`src/rtl/uart_pkg.sv`:
```
// Shared UART definitions: frame defaults and the transmit state encoding.
// The RX side imports the same package so both ends agree on the defaults.
package uart_pkg;

    localparam int UART_OVERSAMPLE = 16;
    localparam int UART_DATA_BITS  = 8;

    typedef enum logic [2:0] {
        IDLE   = 3'd0,
        START  = 3'd1,
        DATA   = 3'd2,
        PARITY = 3'd3,
        STOP   = 3'd4
    } tx_state_t;

endpackage

```
`src/rtl/uart_tx_ctrl_if.sv`:
```
// Host-side byte handshake into the UART transmitter.
//
// Handshake: a byte moves on every rising clk edge where tx_valid and
// tx_ready are both high. The source holds tx_data/tx_valid stable until
// that edge; the sink never makes tx_ready depend on tx_valid.
interface uart_tx_ctrl_if #(
    parameter int DATA_BITS = uart_pkg::UART_DATA_BITS
) ();

    logic [DATA_BITS-1:0] tx_data;
    logic                 tx_valid;
    logic                 tx_ready;

    modport master (output tx_data, output tx_valid, input tx_ready);
    modport slave  (input tx_data, input tx_valid, output tx_ready);

endinterface

```
`src/rtl/uart_bit_timer.sv`:
```
// Counts baud ticks and flags the tick that closes one serial bit.
// Held at zero while clear is high so every bit starts on a fresh count.
module uart_bit_timer
    import uart_pkg::*;
#(
    parameter int OVERSAMPLE = UART_OVERSAMPLE
) (
    input  logic clk,
    input  logic reset,
    input  logic clear,
    input  logic baud_tick,
    output logic bit_end
);

    localparam int              CW   = (OVERSAMPLE > 1) ? $clog2(OVERSAMPLE) : 1;
    localparam logic [CW-1:0]   LAST = CW'(OVERSAMPLE - 1);

    logic [CW-1:0] tick_cnt;

    // Tick counter: advances on baud ticks only, wraps after the last tick of a bit.
    always_ff @(posedge clk or negedge reset) begin
        if (!reset) begin
            tick_cnt <= '0;
        end else if (clear) begin
            tick_cnt <= '0;
        end else if (baud_tick) begin
            tick_cnt <= (tick_cnt == LAST) ? '0 : tick_cnt + 1'b1;
        end
    end

    assign bit_end = !clear && baud_tick && (tick_cnt == LAST);

endmodule

```
`src/rtl/uart_tx_ctrl.sv`:
```
// UART transmit sequencer: accepts one word per handshake, owns the baud
// generator enable and shifts start, data (LSB first), optional parity and
// stop bits onto tx_out. Every output comes straight from a flop.
module uart_tx_ctrl
    import uart_pkg::*;
#(
    parameter int DATA_BITS  = UART_DATA_BITS,
    parameter int PARITY_EN  = 0,
    parameter int PARITY_ODD = 0,
    parameter int STOP_BITS  = 1,
    parameter int OVERSAMPLE = UART_OVERSAMPLE
) (
    input  logic          clk,
    input  logic          reset,
    uart_tx_ctrl_if.slave host,
    input  logic          baud_tick,
    output logic          baud_en,
    output logic          tx_out,
    output logic          tx_busy,
    output logic          tx_done,
    output tx_state_t     state_dbg
);

    localparam int             BCW       = $clog2(DATA_BITS);
    localparam logic [BCW-1:0] LAST_BIT  = BCW'(DATA_BITS - 1);
    localparam logic           ODD_BIT   = (PARITY_ODD != 0);
    localparam logic           LAST_STOP = (STOP_BITS == 2);

    tx_state_t            state_q, state_d;
    logic [DATA_BITS-1:0] shift_q, shift_d;
    logic                 parity_q, parity_d;
    logic [BCW-1:0]       bit_cnt_q, bit_cnt_d;
    logic                 stop_cnt_q, stop_cnt_d;
    logic                 ready_q, ready_d;
    logic                 tx_out_d, baud_en_d, busy_d, done_d;
    logic                 bit_end;
    logic                 timer_clear;

    // Ticks are meaningless outside a frame, including the handshake cycle.
    assign timer_clear   = (state_q == IDLE);
    assign host.tx_ready = ready_q;
    assign state_dbg     = state_q;

    uart_bit_timer #(.OVERSAMPLE(OVERSAMPLE)) u_bit_timer (
        .clk       (clk),
        .reset     (reset),
        .clear     (timer_clear),
        .baud_tick (baud_tick),
        .bit_end   (bit_end)
    );

    // State and output registers; reset aborts any frame with the line high.
    always_ff @(posedge clk or negedge reset) begin
        if (!reset) begin
            state_q    <= IDLE;
            shift_q    <= '0;
            parity_q   <= 1'b0;
            bit_cnt_q  <= '0;
            stop_cnt_q <= 1'b0;
            ready_q    <= 1'b1;
            tx_out     <= 1'b1;
            baud_en    <= 1'b0;
            tx_busy    <= 1'b0;
            tx_done    <= 1'b0;
        end else begin
            state_q    <= state_d;
            shift_q    <= shift_d;
            parity_q   <= parity_d;
            bit_cnt_q  <= bit_cnt_d;
            stop_cnt_q <= stop_cnt_d;
            ready_q    <= ready_d;
            tx_out     <= tx_out_d;
            baud_en    <= baud_en_d;
            tx_busy    <= busy_d;
            tx_done    <= done_d;
        end
    end

    // Next state and next output values; tx_out is updated on the same edge
    // that enters a state so each bit lasts exactly one bit period.
    always_comb begin
        state_d    = state_q;
        shift_d    = shift_q;
        parity_d   = parity_q;
        bit_cnt_d  = bit_cnt_q;
        stop_cnt_d = stop_cnt_q;
        ready_d    = ready_q;
        tx_out_d   = tx_out;
        baud_en_d  = baud_en;
        busy_d     = tx_busy;
        done_d     = 1'b0;

        case (state_q)
            IDLE: begin
                if (host.tx_valid && ready_q) begin
                    state_d    = START;
                    shift_d    = host.tx_data;
                    parity_d   = (^host.tx_data) ^ ODD_BIT;
                    bit_cnt_d  = '0;
                    stop_cnt_d = 1'b0;
                    ready_d    = 1'b0;
                    tx_out_d   = 1'b0;
                    baud_en_d  = 1'b1;
                    busy_d     = 1'b1;
                end
            end
            START: begin
                if (bit_end) begin
                    state_d  = DATA;
                    tx_out_d = shift_q[0];
                end
            end
            DATA: begin
                if (bit_end) begin
                    shift_d = shift_q >> 1;
                    if (bit_cnt_q == LAST_BIT) begin
                        if (PARITY_EN != 0) begin
                            state_d  = PARITY;
                            tx_out_d = parity_q;
                        end else begin
                            state_d  = STOP;
                            tx_out_d = 1'b1;
                        end
                    end else begin
                        bit_cnt_d = bit_cnt_q + 1'b1;
                        tx_out_d  = shift_q[1];
                    end
                end
            end
            PARITY: begin
                if (bit_end) begin
                    state_d  = STOP;
                    tx_out_d = 1'b1;
                end
            end
            STOP: begin
                if (bit_end) begin
                    if (stop_cnt_q == LAST_STOP) begin
                        state_d   = IDLE;
                        ready_d   = 1'b1;
                        baud_en_d = 1'b0;
                        busy_d    = 1'b0;
                        done_d    = 1'b1;
                    end else begin
                        stop_cnt_d = 1'b1;
                    end
                end
            end
            default: begin
                state_d   = IDLE;
                ready_d   = 1'b1;
                tx_out_d  = 1'b1;
                baud_en_d = 1'b0;
                busy_d    = 1'b0;
            end
        endcase
    end

endmodule

```
`src/flat_wrapper.sv`:
```
// flat-port wrapper written by rule: the top's interface ports become plain ports
module uart_tx_ctrl_flat import uart_pkg::*;
#(
    parameter int DATA_BITS  = UART_DATA_BITS,
    parameter int PARITY_EN  = 0,
    parameter int PARITY_ODD = 0,
    parameter int STOP_BITS  = 1,
    parameter int OVERSAMPLE = UART_OVERSAMPLE
)
  (clk, reset, baud_tick, baud_en, tx_out, tx_busy, tx_done, state_dbg, host_tx_data, host_tx_valid, host_tx_ready);
  uart_tx_ctrl_if #(.DATA_BITS(DATA_BITS)) host_i ();
  input  logic clk;
  input  logic reset;
  input  logic baud_tick;
  output logic baud_en;
  output logic tx_out;
  output logic tx_busy;
  output logic tx_done;
  output tx_state_t state_dbg;
  input wire logic [$bits(host_i.tx_data)-1:0] host_tx_data;
  input wire logic [$bits(host_i.tx_valid)-1:0] host_tx_valid;
  output wire logic [$bits(host_i.tx_ready)-1:0] host_tx_ready;
  assign host_i.tx_data = host_tx_data;
  assign host_i.tx_valid = host_tx_valid;
  assign host_tx_ready = host_i.tx_ready;
  uart_tx_ctrl #(.DATA_BITS(DATA_BITS), .PARITY_EN(PARITY_EN), .PARITY_ODD(PARITY_ODD), .STOP_BITS(STOP_BITS), .OVERSAMPLE(OVERSAMPLE)) u_core (.clk(clk), .reset(reset), .host(host_i), .baud_tick(baud_tick), .baud_en(baud_en), .tx_out(tx_out), .tx_busy(tx_busy), .tx_done(tx_done), .state_dbg(state_dbg));
endmodule
```
`config.mk`:
```
export PLATFORM = ihp-sg13g2
export DESIGN_NAME = uart_tx_ctrl_flat
export DESIGN_NICKNAME = d
export VERILOG_FILES = /design/src/rtl/uart_pkg.sv /design/src/rtl/uart_tx_ctrl_if.sv /design/src/rtl/uart_bit_timer.sv /design/src/rtl/uart_tx_ctrl.sv /design/src/flat_wrapper.sv
export SDC_FILE = /design/constraint.sdc
export NUM_CORES = 1
export LEC_CHECK = 0
export BUFFER_PORTS_ARGS = -buffer_cell sg13g2_buf_1
export CAP_MARGIN = 15
export CORE_AREA = 18 18 81 84
export CTS_CLUSTER_SIZE = 5
export DETAILED_ROUTE_END_ITERATION = 10
export DIE_AREA = 0 0 99 102
export HOLD_SLACK_MARGIN = 0.03
export PLACE_DENSITY = 0.75
export SETUP_SLACK_MARGIN = 0.15
export SKIP_CTS_REPAIR_TIMING = 1
export SKIP_LAST_GASP = 1
export SYNTH_ARGS = -nofsm -noshare
export SYNTH_HDL_FRONTEND = slang
export SYNTH_SLANG_ARGS = --single-unit
```
`constraint.sdc`:
```
create_clock -name clk -period 1.7 [get_ports clk]
set_input_delay 0.17 -clock clk [delete_from_list [all_inputs] [get_ports clk]]
set_output_delay 0.17 -clock clk [all_outputs]
set_load 0.1 [all_outputs]
```
==> results of run 1 <==
## sequential cells by signal (all words and copies together), names as in the netlist
signal / count
u_core.baud_en: 1
u_core.bit_cnt_q: 3
u_core.host.tx_ready: 1
u_core.shift_q: 8
u_core.state_dbg: 3
u_core.tx_done: 1
u_core.tx_out: 1
u_core.u_bit_timer.tick_cnt: 4
## cells by family after synthesis
family          Yosys count  share of synthesized area (%)
xor+xnor                  4                          2.832
mux                      15                          13.27
flops                    22                          52.57
simple gates             40                          17.43
buf+inv                  13                          5.929
compound gates           16                          7.965
## worst paths after layout
path | from | end | slack, ns | depth (start not counted)
worst max register to register | u_core.u_bit_timer.tick_cnt[0]$_DFFE_PN0P_ | u_core.shift_q[1]$_DFFE_PN0P_ | 0.34 | 5
worst min register to register | u_core.baud_en$_DFFE_PN0P_ | u_core.baud_en$_DFFE_PN0P_ | 0.32 | 2
max in group asynchronous | reset | u_core.shift_q[2]$_DFFE_PN0P_ | 1.09 | 2
worst max-delay path | u_core.u_bit_timer.tick_cnt[0]$_DFFE_PN0P_ | u_core.shift_q[1]$_DFFE_PN0P_ | 0.34 | 5
worst min-delay path | host_tx_data[7] | u_core.shift_q[7]$_DFFE_PN0P_ | 0.12 | 3
min in group asynchronous | reset | u_core.u_bit_timer.tick_cnt[3]$_DFFE_PN0P_ | 0.32 | 1
## power by group through the flow
stage	clock network, mW	logic (mW)	registers (mW)
detailed placement	0	0.269	0.943
CTS	0.174	0.270	0.933
global route	0.198	0.295	0.942
floorplan	0	0.203	0.962
global placement	0	0.259	0.938
finish	0.171	0.267	0.932
## final cells by class
class	instances	area [sq um]	share of cell area, %
clock buffer	5	45.36	2.046
clock inverter	2	10.89	0.4910
inverter	8	43.55	1.964
multi-input combinational	75	851.0	38.38
sequential	22	1078	48.61
timing repair buffer	26	188.7	8.511
## layer usage
layer,wire [microns],track usage (%)
Metal5,0,0
Metal4,59,0
Metal3,1327,7.395
Metal2,1851,13.02
## synth_stat cells (all sizes together)
library cell,instances
o21ai,7
nor3,3
inv,8
nor2b,1
nand2,5
nor4,1
xnor2,2
nand2b,3
a21oi,5
and2,3
a21o,2
a221oi,2
nor2,13
nand4,2
xor2,2
nand3,5
dfrbpq,22
buf,5
and4,1
mux2,15
or4,1
or2,2
## critical path, stage by stage, from the launching register on
cell      delay, ns
dfrbpq_1       0.24
nand4_1        0.18
nor4_1         0.22
or2_1          0.16
buf_1          0.22
mux2_1         0.21
==> run metrics, run 1 <==
first-pass GRT wire length 5428 microns; Skew-Pair Late Insertion Delay approximately 0.20 ns; chip height 102 microns; non-filler cells, final 138; dominant cell type by area after synthesis dfrbpq_1; clock root cell buf_2; #FFs+latches synth 22; Max Slew Vio Count 0; io pins 20; RSZ-0062 raised after global routing false; register area share after synthesis 52.57%; Congestion Overflow GR 0; number of diodes 0; DP Worst Slack 0.3066 ns; leading cell type in the layout, fill and taps excluded buf_1; Worst VDD drop 4.730 mV; chip width 99 microns; most frequent cells in the layout buf_1, dfrbpq_1, mux2_1; fin crit share 79.91%; Clock power frac 12.5%; CTS Buffer Depth 2; TritonCTS clock tree built; initial antenna violation count 0; Max-slew headroom a little over four fifths; internal power 1.027 mW; per-cell routed wire length 23.46 microns; area delta synth->final 8.142%; min Tclk post-route 1.358 ns; number of vias per cell 5.920; Fillers approximately 230; Final Instance Area 2217 sq um; cell count after synthesis 110; Hold Violations, Final 0; num rows 17; max-fanout violation count 0; Crit path required time 1.78 ns; placed instance count about 130; share of the synthesized area in the top cell type 52.57%; drt initial violations 54; die area 10,100 sq um; final setup fails 0; vias in the first global route 874; fin util 55.29%; worst hold slack 0.1218 ns; sequential share of power 68.0%; Setup TNS 0 ns; largest net degree at the start of global routing 9; PortBufs 19; PD cells 617.8 nW/um^2; Yosys cell types 27; Post-Syn Area 2050 sq um; max-capacitance violation count 0; Clock transition at path regs ~0.07 ns; remaining antenna violation count 0; combinational power share 19.5%; Global Route Usage Sum 4.965%; Core Area 4010 sq um; synth warn 1; clk sinks 22; Avg Synthesized Cell Area 18.64 sq um; WS Path Type reg2reg; H-tree level count 2; Psw 0.3425 mW; Cell Area, Placed 2161 sq um; Post-DP HPWL 2562 microns; routability cong. 0.4599; drt first pass iters 4; crit end category flip-flop; DRC 0; Leakage approximately 120 nW; via count between 800 and 900; Worst-Margin Slew about 0.42 ns; Tot Pwr between 1 and 1.5 mW; Min-Delay Path Class in2reg; final setup margin between 0.3 and 0.4 ns; share of cells above drive strength 1 5.072%; CP Max Fanout 8; Starting Density 51.13%; status finished clean; critical path arrival 1.44 ns; skew final 0.009171 ns; Final nets 150; CTS buffer count 5; Tapcells 0; total wire length 3238 microns; Sw Ratio 25.00%; Syn Nets approximately 120; top achievable clock speed 0.7361 GHz; startpoint types flip-flop; largest cells by area after synthesis dfrbpq_1, mux2_1, nor2_1
No activity file was read; power rests on OpenSTA's default activity.
==> run 2, diff against run 1 <==
--- a/config.mk
+++ b/config.mk
@@ -5,6 +5,7 @@
 export SDC_FILE = /design/constraint.sdc
 export NUM_CORES = 1
 export LEC_CHECK = 0
+export ABC_AREA = 1
 export BUFFER_PORTS_ARGS = -buffer_cell sg13g2_buf_1
 export CAP_MARGIN = 15
 export CORE_AREA = 18 18 81 84
@@ -12,7 +13,7 @@
 export DETAILED_ROUTE_END_ITERATION = 10
 export DIE_AREA = 0 0 99 102
 export HOLD_SLACK_MARGIN = 0.03
-export PLACE_DENSITY = 0.75
+export PLACE_DENSITY = 0.74
 export SETUP_SLACK_MARGIN = 0.15
 export SKIP_CTS_REPAIR_TIMING = 1
 export SKIP_LAST_GASP = 1
==> constraint.sdc (replaced) <==
create_clock -name clk -period 1.4 [get_ports clk]
set_input_delay 0.14 -clock clk [delete_from_list [all_inputs] [get_ports clk]]
set_output_delay 0.14 -clock clk [all_outputs]
set_load 0.1 [all_outputs]
==> run metrics, run 2 <==
via count 939 (+15%); Syn Nets 150 (+23%); number of vias per cell 5.556 (-6.1%); largest cells by area after synthesis dfrbpq_1, nand2_1, o21ai_1; per-cell routed wire length 19.70 microns (-16%); dominant cell type by area after synthesis dfrbpq_1; initial antenna violation count 0 (unchanged); Register-to-Register Path Depth 8 (+3); Core Area 4010 sq um (unchanged); status finished clean; fin util 56.20% (+0.91 points); top flop regs u_core.shift_q x8, u_core.u_bit_timer.tick_cnt x4; share of cells above drive strength 1 10.06% (+5.0 points); #FFs+latches synth 22 (unchanged); clk sinks 22 (unchanged); startpoint types flip-flop; H-tree level count 2 (unchanged); drt first pass iters 4 (unchanged); Worst VDD drop 5.805 mV (+23%); Reg2Reg Capture Point u_core.shift_q[7]$_DFFE_PN0P_; Leakage 115.2 nW (-3.1%); num rows 17 (unchanged); synth warn 1 (unchanged); PD cells 1117 nW/um^2 (+81%); CTS buffer count 5 (unchanged); hold depth 3 (unchanged); placed instance count 161 (+23%); Max-slew headroom 83.26% (about the same); Top FF cell, synth dfrbpq_1; routability cong. 0.4713 (+2.5%); Fillers 243 (+4.7%); final setup margin 0.3086 ns (-0.03291 ns); largest net degree at the start of global routing 9 (unchanged); max-capacitance violation count 0 (unchanged); Metal4 usage 0% (unchanged); WS Path Type reg2reg; crit end category flip-flop; R2R setup slack 0.31 ns (-0.03 ns); worst hold slack 0.09600 ns (-0.02578 ns); Worst-Margin Slew 0.4197 ns (-0.001155 ns); R2R Path Start u_core.state_dbg[2]$_DFFE_PN0P_; DRC 0 (unchanged); min Tclk post-route 1.091 ns (-0.2671 ns); xor/xnor share of the synthesized area 0% (-2.8 points); Yosys cell types 21 (-22%); Metal3 Use GR 7.581% (+0.19 points); Final nets 180 (+20%); final setup fails 0 (unchanged); chip width 99 microns (unchanged); drt initial violations 62 (+15%); Congestion Overflow GR 0 (unchanged); largest family of logic cells by synthesized area simple AND/OR/NAND/NOR gates; remaining antenna violation count 0 (unchanged); skew final 0.01027 ns (+0.001097 ns); vias in the first global route 968 (+11%); Clock transition at path regs 0.07 ns (about the same); Register Area 1083 sq um (+0.51%); TritonCTS clock tree built; register area share after synthesis 52.99% (+0.42 points); chip height 102 microns (unchanged); RSZ-0062 raised after global routing false; DP Worst Slack 0.2875 ns (-0.01911 ns); Post-Syn Area 2034 sq um (-0.80%); top achievable clock speed 0.9163 GHz (+24%); area delta synth->final 10.79%; CTS Buffer Depth 2 (unchanged); cell count after synthesis 138 (+25%); compound-gate portion of the synthesized area 10.53% (+2.6 points); total wire length 3329 microns (+2.8%); max-fanout violation count 0 (unchanged); area of the multi-input gates 821.9 sq um (-3.4%); post-synthesis mux area share 0% (-13 points); GR Util Metal2 14.15% (+1.1 points); gr busiest metal Metal2; Skew-Pair Late Insertion Delay 0.20 ns (about the same); critical path arrival 1.17 ns (-0.27 ns); number of diodes 0 (unchanged); PortBufs 19 (unchanged); Largest register FFs 8 (unchanged); Starting Density 50.72% (-0.41 points); WHS Endpoint u_core.shift_q[7]$_DFFE_PN0P_; leading cell type in the layout, fill and taps excluded nand2_1; Avg Synthesized Cell Area 14.74 sq um (-21%); post-synthesis simple-gate area fraction 29.88% (+12 points); worst hold start host_tx_data[7]; die area 10,100 sq um (unchanged); fin crit share 77.95% (-2.0 points); non-filler cells, final 169 (+22%); Post-DP HPWL 2561 microns (about the same); Hold Violations, Final 0 (unchanged); Post-synth top cells nand2_1, dfrbpq_1, o21ai_1; Min-Delay Path Class in2reg; Top reg by flops u_core.shift_q; share of the synthesized area in the top cell type 52.99% (+0.42 points); Max Slew Vio Count 0 (unchanged); most common cell in the netlist nand2_1; Crit path required time 1.48 ns (-0.30 ns); first-pass GRT wire length 5767 microns (+6.2%); Setup TNS 0 ns (unchanged); Tapcells 0 (unchanged); Global Route Usage Sum 5.267% (+0.30 points); CP Max Fanout 8 (unchanged); io pins 20 (unchanged); clock root cell buf_2; most frequent cells in the layout nand2_1, buf_1, dfrbpq_1
[run 2: cell count changes in the layout (fill, tap and decap cells not counted), sizes merged, moves of 3 or more]
cell / change
nand2: +26
mux2: -15
o21ai: +11
inv: +9
nor2b: +5
nand2b: +4
nor3: +3
[run 2: logic make-up (layout without fill, tap and decap cells)]
family	after synthesis	count (layout)
and+or+nand+nor	73	73
buffers and inverters	20	51
DFF	22	22
AOI/OAI and AO/OA	23	23
[run 2: where the power goes]
group	switching, mW	internal [mW]	total (mW)
clock network	0.135	0.0837	0.219
registers	0.110	1.21	1.32
logic	0.694	0.280	0.974
[run 2: final cells by class]
type | instances | share of cell area [%]
multi-input combinational | 96 | 36.47
timing repair buffer | 26 | 8.454
clock inverter | 2 | 0.4831
clock buffer | 6 | 2.335
inverter | 17 | 4.187
sequential | 22 | 48.07
[run 2: critical path, stage by stage (launching register included)]
cell and delay [ns]:
dfrbpq_2 0.24, nor2_2 0.12, nand2_1 0.11, nor2_1 0.11, a21oi_2 0.07, nand2_2 0.07
buf_1 0.14, nand2_1 0.07, o21ai_1 0.04
[run 2: worst max path at each step]
| stage | startpoint | endpoint | slack [ns] | depth (start not counted) |
|---|---|---|---|---|
| floorplan | u_core.state_dbg[1]$_DFFE_PN0P_ | u_core.shift_q[3]$_DFFE_PN0P_ | 0.25 | 7 |
| global placement | baud_tick | u_core.shift_q[3]$_DFFE_PN0P_ | 0.35 | 8 |
| detailed placement | u_core.state_dbg[1]$_DFFE_PN0P_ | u_core.shift_q[2]$_DFFE_PN0P_ | 0.29 | 7 |
| CTS | u_core.state_dbg[2]$_DFFE_PN0P_ | u_core.shift_q[3]$_DFFE_PN0P_ | 0.27 | 8 |
| global route | u_core.state_dbg[2]$_DFFE_PN0P_ | u_core.shift_q[7]$_DFFE_PN0P_ | 0.18 | 8 |
| finish | u_core.state_dbg[2]$_DFFE_PN0P_ | u_core.shift_q[7]$_DFFE_PN0P_ | 0.31 | 8 |
[run 2: through the flow]
stage	power (mW)	area [sq um]
after detailed placement	2.313	2188
after global placement	2.278	2188
final	2.517	2253
after CTS	2.530	2252
after global routing	2.680	2253
after floorplan	2.142	2039
[run 2: metal layers]
layer / part of all wire [%] / routed length (microns)
Metal5: 0 / 0
Metal4: 2.9 / 97
Metal3: 42 / 1412
Metal2: 55 / 1819
==> run 3, diff against run 2 <==
--- a/config.mk
+++ b/config.mk
@@ -8,10 +8,9 @@
 export ABC_AREA = 1
 export BUFFER_PORTS_ARGS = -buffer_cell sg13g2_buf_1
 export CAP_MARGIN = 15
-export CORE_AREA = 18 18 81 84
+export CORE_UTILIZATION = 50
 export CTS_CLUSTER_SIZE = 5
 export DETAILED_ROUTE_END_ITERATION = 10
-export DIE_AREA = 0 0 99 102
 export HOLD_SLACK_MARGIN = 0.03
 export PLACE_DENSITY = 0.74
 export SETUP_SLACK_MARGIN = 0.15
==> constraint.sdc (replaced) <==
create_clock -name clk -period 0.95 [get_ports clk]
set_input_delay 0.095 -clock clk [delete_from_list [all_inputs] [get_ports clk]]
set_output_delay 0.095 -clock clk [all_outputs]
set_load 0.1 [all_outputs]
==> run metrics, run 3 (synthesized netlist as in run 2, its figures left out) <==
area delta synth->final 28.46%; Clock transition at path regs 0.07 ns (about the same); H-tree level count 2 (unchanged); share of cells above drive strength 1 32.11% (+22 points); critical path arrival 1.10 ns (-0.07 ns); Tapcells 0 (unchanged); CTS buffer count 5 (unchanged); CP Max Fanout 6 (-2); Global Route Usage Sum 5.860% (+0.59 points); final setup fails 13 (+13); top flop regs u_core.shift_q x8, u_core.u_bit_timer.tick_cnt x4; PD cells 1634 nW/um^2 (+46%); drt first pass iters 4 (unchanged); CP max stage delay 0.21 ns (-0.03 ns); CTS Buffer Depth 2 (unchanged); DRC 0 (unchanged); DP Worst Slack -0.04757 ns (-0.3350 ns); final setup margin -0.05450 ns (-0.3631 ns); num rows 16 (-1); first-pass GRT wire length 6170 microns (+7.0%); fin crit share 105.7% (+28 points); remaining antenna violation count 0 (unchanged); drt initial violations 79 (+27%); vias in the first global route 1,019 (+5.3%); initial antenna violation count 0 (unchanged); Skew-Pair Late Insertion Delay 0.20 ns (about the same); crit path cell chain inv_4 > nor3_2 > buf_2 > buf_2 > nand2b_1 > o21ai_1 > o21ai_1; Core Area 3832 sq um (-4.4%); min Tclk post-route 1.004 ns (-0.08686 ns); clk sinks 22 (unchanged); Min-Delay Path Class in2reg; Final Instance Area 2613 sq um (+16%); crit end category flip-flop; Congestion Overflow GR 0 (unchanged); TritonCTS clock tree built; routability cong. 0.4545 (-3.6%); Post-DP HPWL 2943 microns (+15%); via count 1,078 (+15%); non-filler cells, final 190 (+12%); Leakage 92.42 nW (-20%); status finished with violations; Top reg by flops u_core.shift_q; top achievable clock speed 0.9955 GHz (+8.6%); Cell Area, Placed 2355 sq um (+7.6%); Max Slew Vio Count 0 (unchanged); Hold Violations, Final 0 (unchanged); max-capacitance violation count 0 (unchanged); Final nets 201 (+12%); Starting Density 53.08% (+2.4 points); max-fanout violation count 0 (unchanged); skew final 0.01414 ns (+0.003876 ns); largest net degree at the start of global routing 9 (unchanged); per-cell routed wire length 21.04 microns (+6.8%); chip height 98.78 microns (-3.2%); Largest register FFs 8 (unchanged); WS Path Type reg2reg; Tot Pwr 4.270 mW (+70%); most frequent cells in the layout buf_1, o21ai_1, buf_2; leading cell type in the layout, fill and taps excluded buf_1; Worst VDD drop 14.80 mV (+150%); total wire length 3998 microns (+20%); die area 9757 sq um (-3.4%); PortBufs 19 (unchanged); number of vias per cell 5.674 (+2.1%); startpoint types flip-flop; number of diodes 0 (unchanged); io pins 20 (unchanged); clock root cell buf_2; Max-slew headroom 91.03% (+7.8 points); slowest stage cell, crit path dfrbpq_2; RSZ-0062 raised after global routing true; Crit path required time 1.04 ns (-0.44 ns); placed instance count 171 (+6.2%); chip width 98.78 microns (-0.22%); Worst-Margin Slew 0.2250 ns (-0.1947 ns); violated checks setup timing
run 3: critical path, delay by kind of cell (launching register included):
kind	cells	cell delay, ns
AOI/OAI and AO/OA	2	0.15
buffers and inverters	3	0.33
and+or+nand+nor	2	0.21
DFF	1	0.21
run 3: per-stage QoR:
step / hold WS (ns) / TNS [ns] / utilization (%)
2_1_floorplan: 0.1920 / -1.909 / -
3_3_place_gp: 0.2692 / 0 / 61.46
3_5_place_dp: 0.2805 / -0.2879 / 61.46
4_1_cts: 0.06632 / -0.5187 / 63.12
5_1_grt: 0.07314 / -1.225 / 68.18
6_report: 0.07078 / -0.3928 / 68.18
run 3: cell type report:
| class | count | area (sq um) |
|---|---|---|
| fill | 191 | 1219 |
| sequential | 22 | 1087 |
| timing repair buffer | 47 | 460.9 |
| inverter | 17 | 101.6 |
| clock inverter | 2 | 10.89 |
| multi-input combinational | 96 | 899.9 |
| clock buffer | 6 | 52.62 |
run 3: path summary, 6_finish.rpt:
kind                                                 start                                          to  slack, ns  cells after the start
max                        u_core.state_dbg[1]$_DFFE_PN0P_               u_core.shift_q[3]$_DFFE_PN0P_      -0.05                      7
min                                        host_tx_data[7]               u_core.shift_q[7]$_DFFE_PN0P_       0.07                      3
max reg2reg                u_core.state_dbg[1]$_DFFE_PN0P_               u_core.shift_q[3]$_DFFE_PN0P_      -0.05                      7
min reg2reg                      u_core.tx_out$_DFFE_PN1P_                   u_core.tx_out$_DFFE_PN1P_       0.29                      2
max in group asynchronous                            reset  u_core.u_bit_timer.tick_cnt[3]$_DFFE_PN0P_       0.50                      2
min in group asynchronous                            reset               u_core.shift_q[6]$_DFFE_PN0P_       0.24                      1
run 3: report_power, final:
| part | internal, mW | switching (mW) | total (mW) |
|---|---|---|---|
| logic | 0.753 | 1.23 | 1.98 |
| clock network | 0.123 | 0.200 | 0.324 |
| registers | 1.80 | 0.168 | 1.96 |
| total | 2.67 | 1.60 | 4.27 |
run 3: metal layers:
| layer | track usage, % | wire (microns) | up-vias |
|---|---|---|---|
| Metal1 | - | - | 560 |
| Metal2 | 15.09 | 2234 | 485 |
| Metal3 | 9.087 | 1596 | 33 |
| Metal4 | 0 | 167 | 0 |
| Metal5 | 0 | 0 | - |
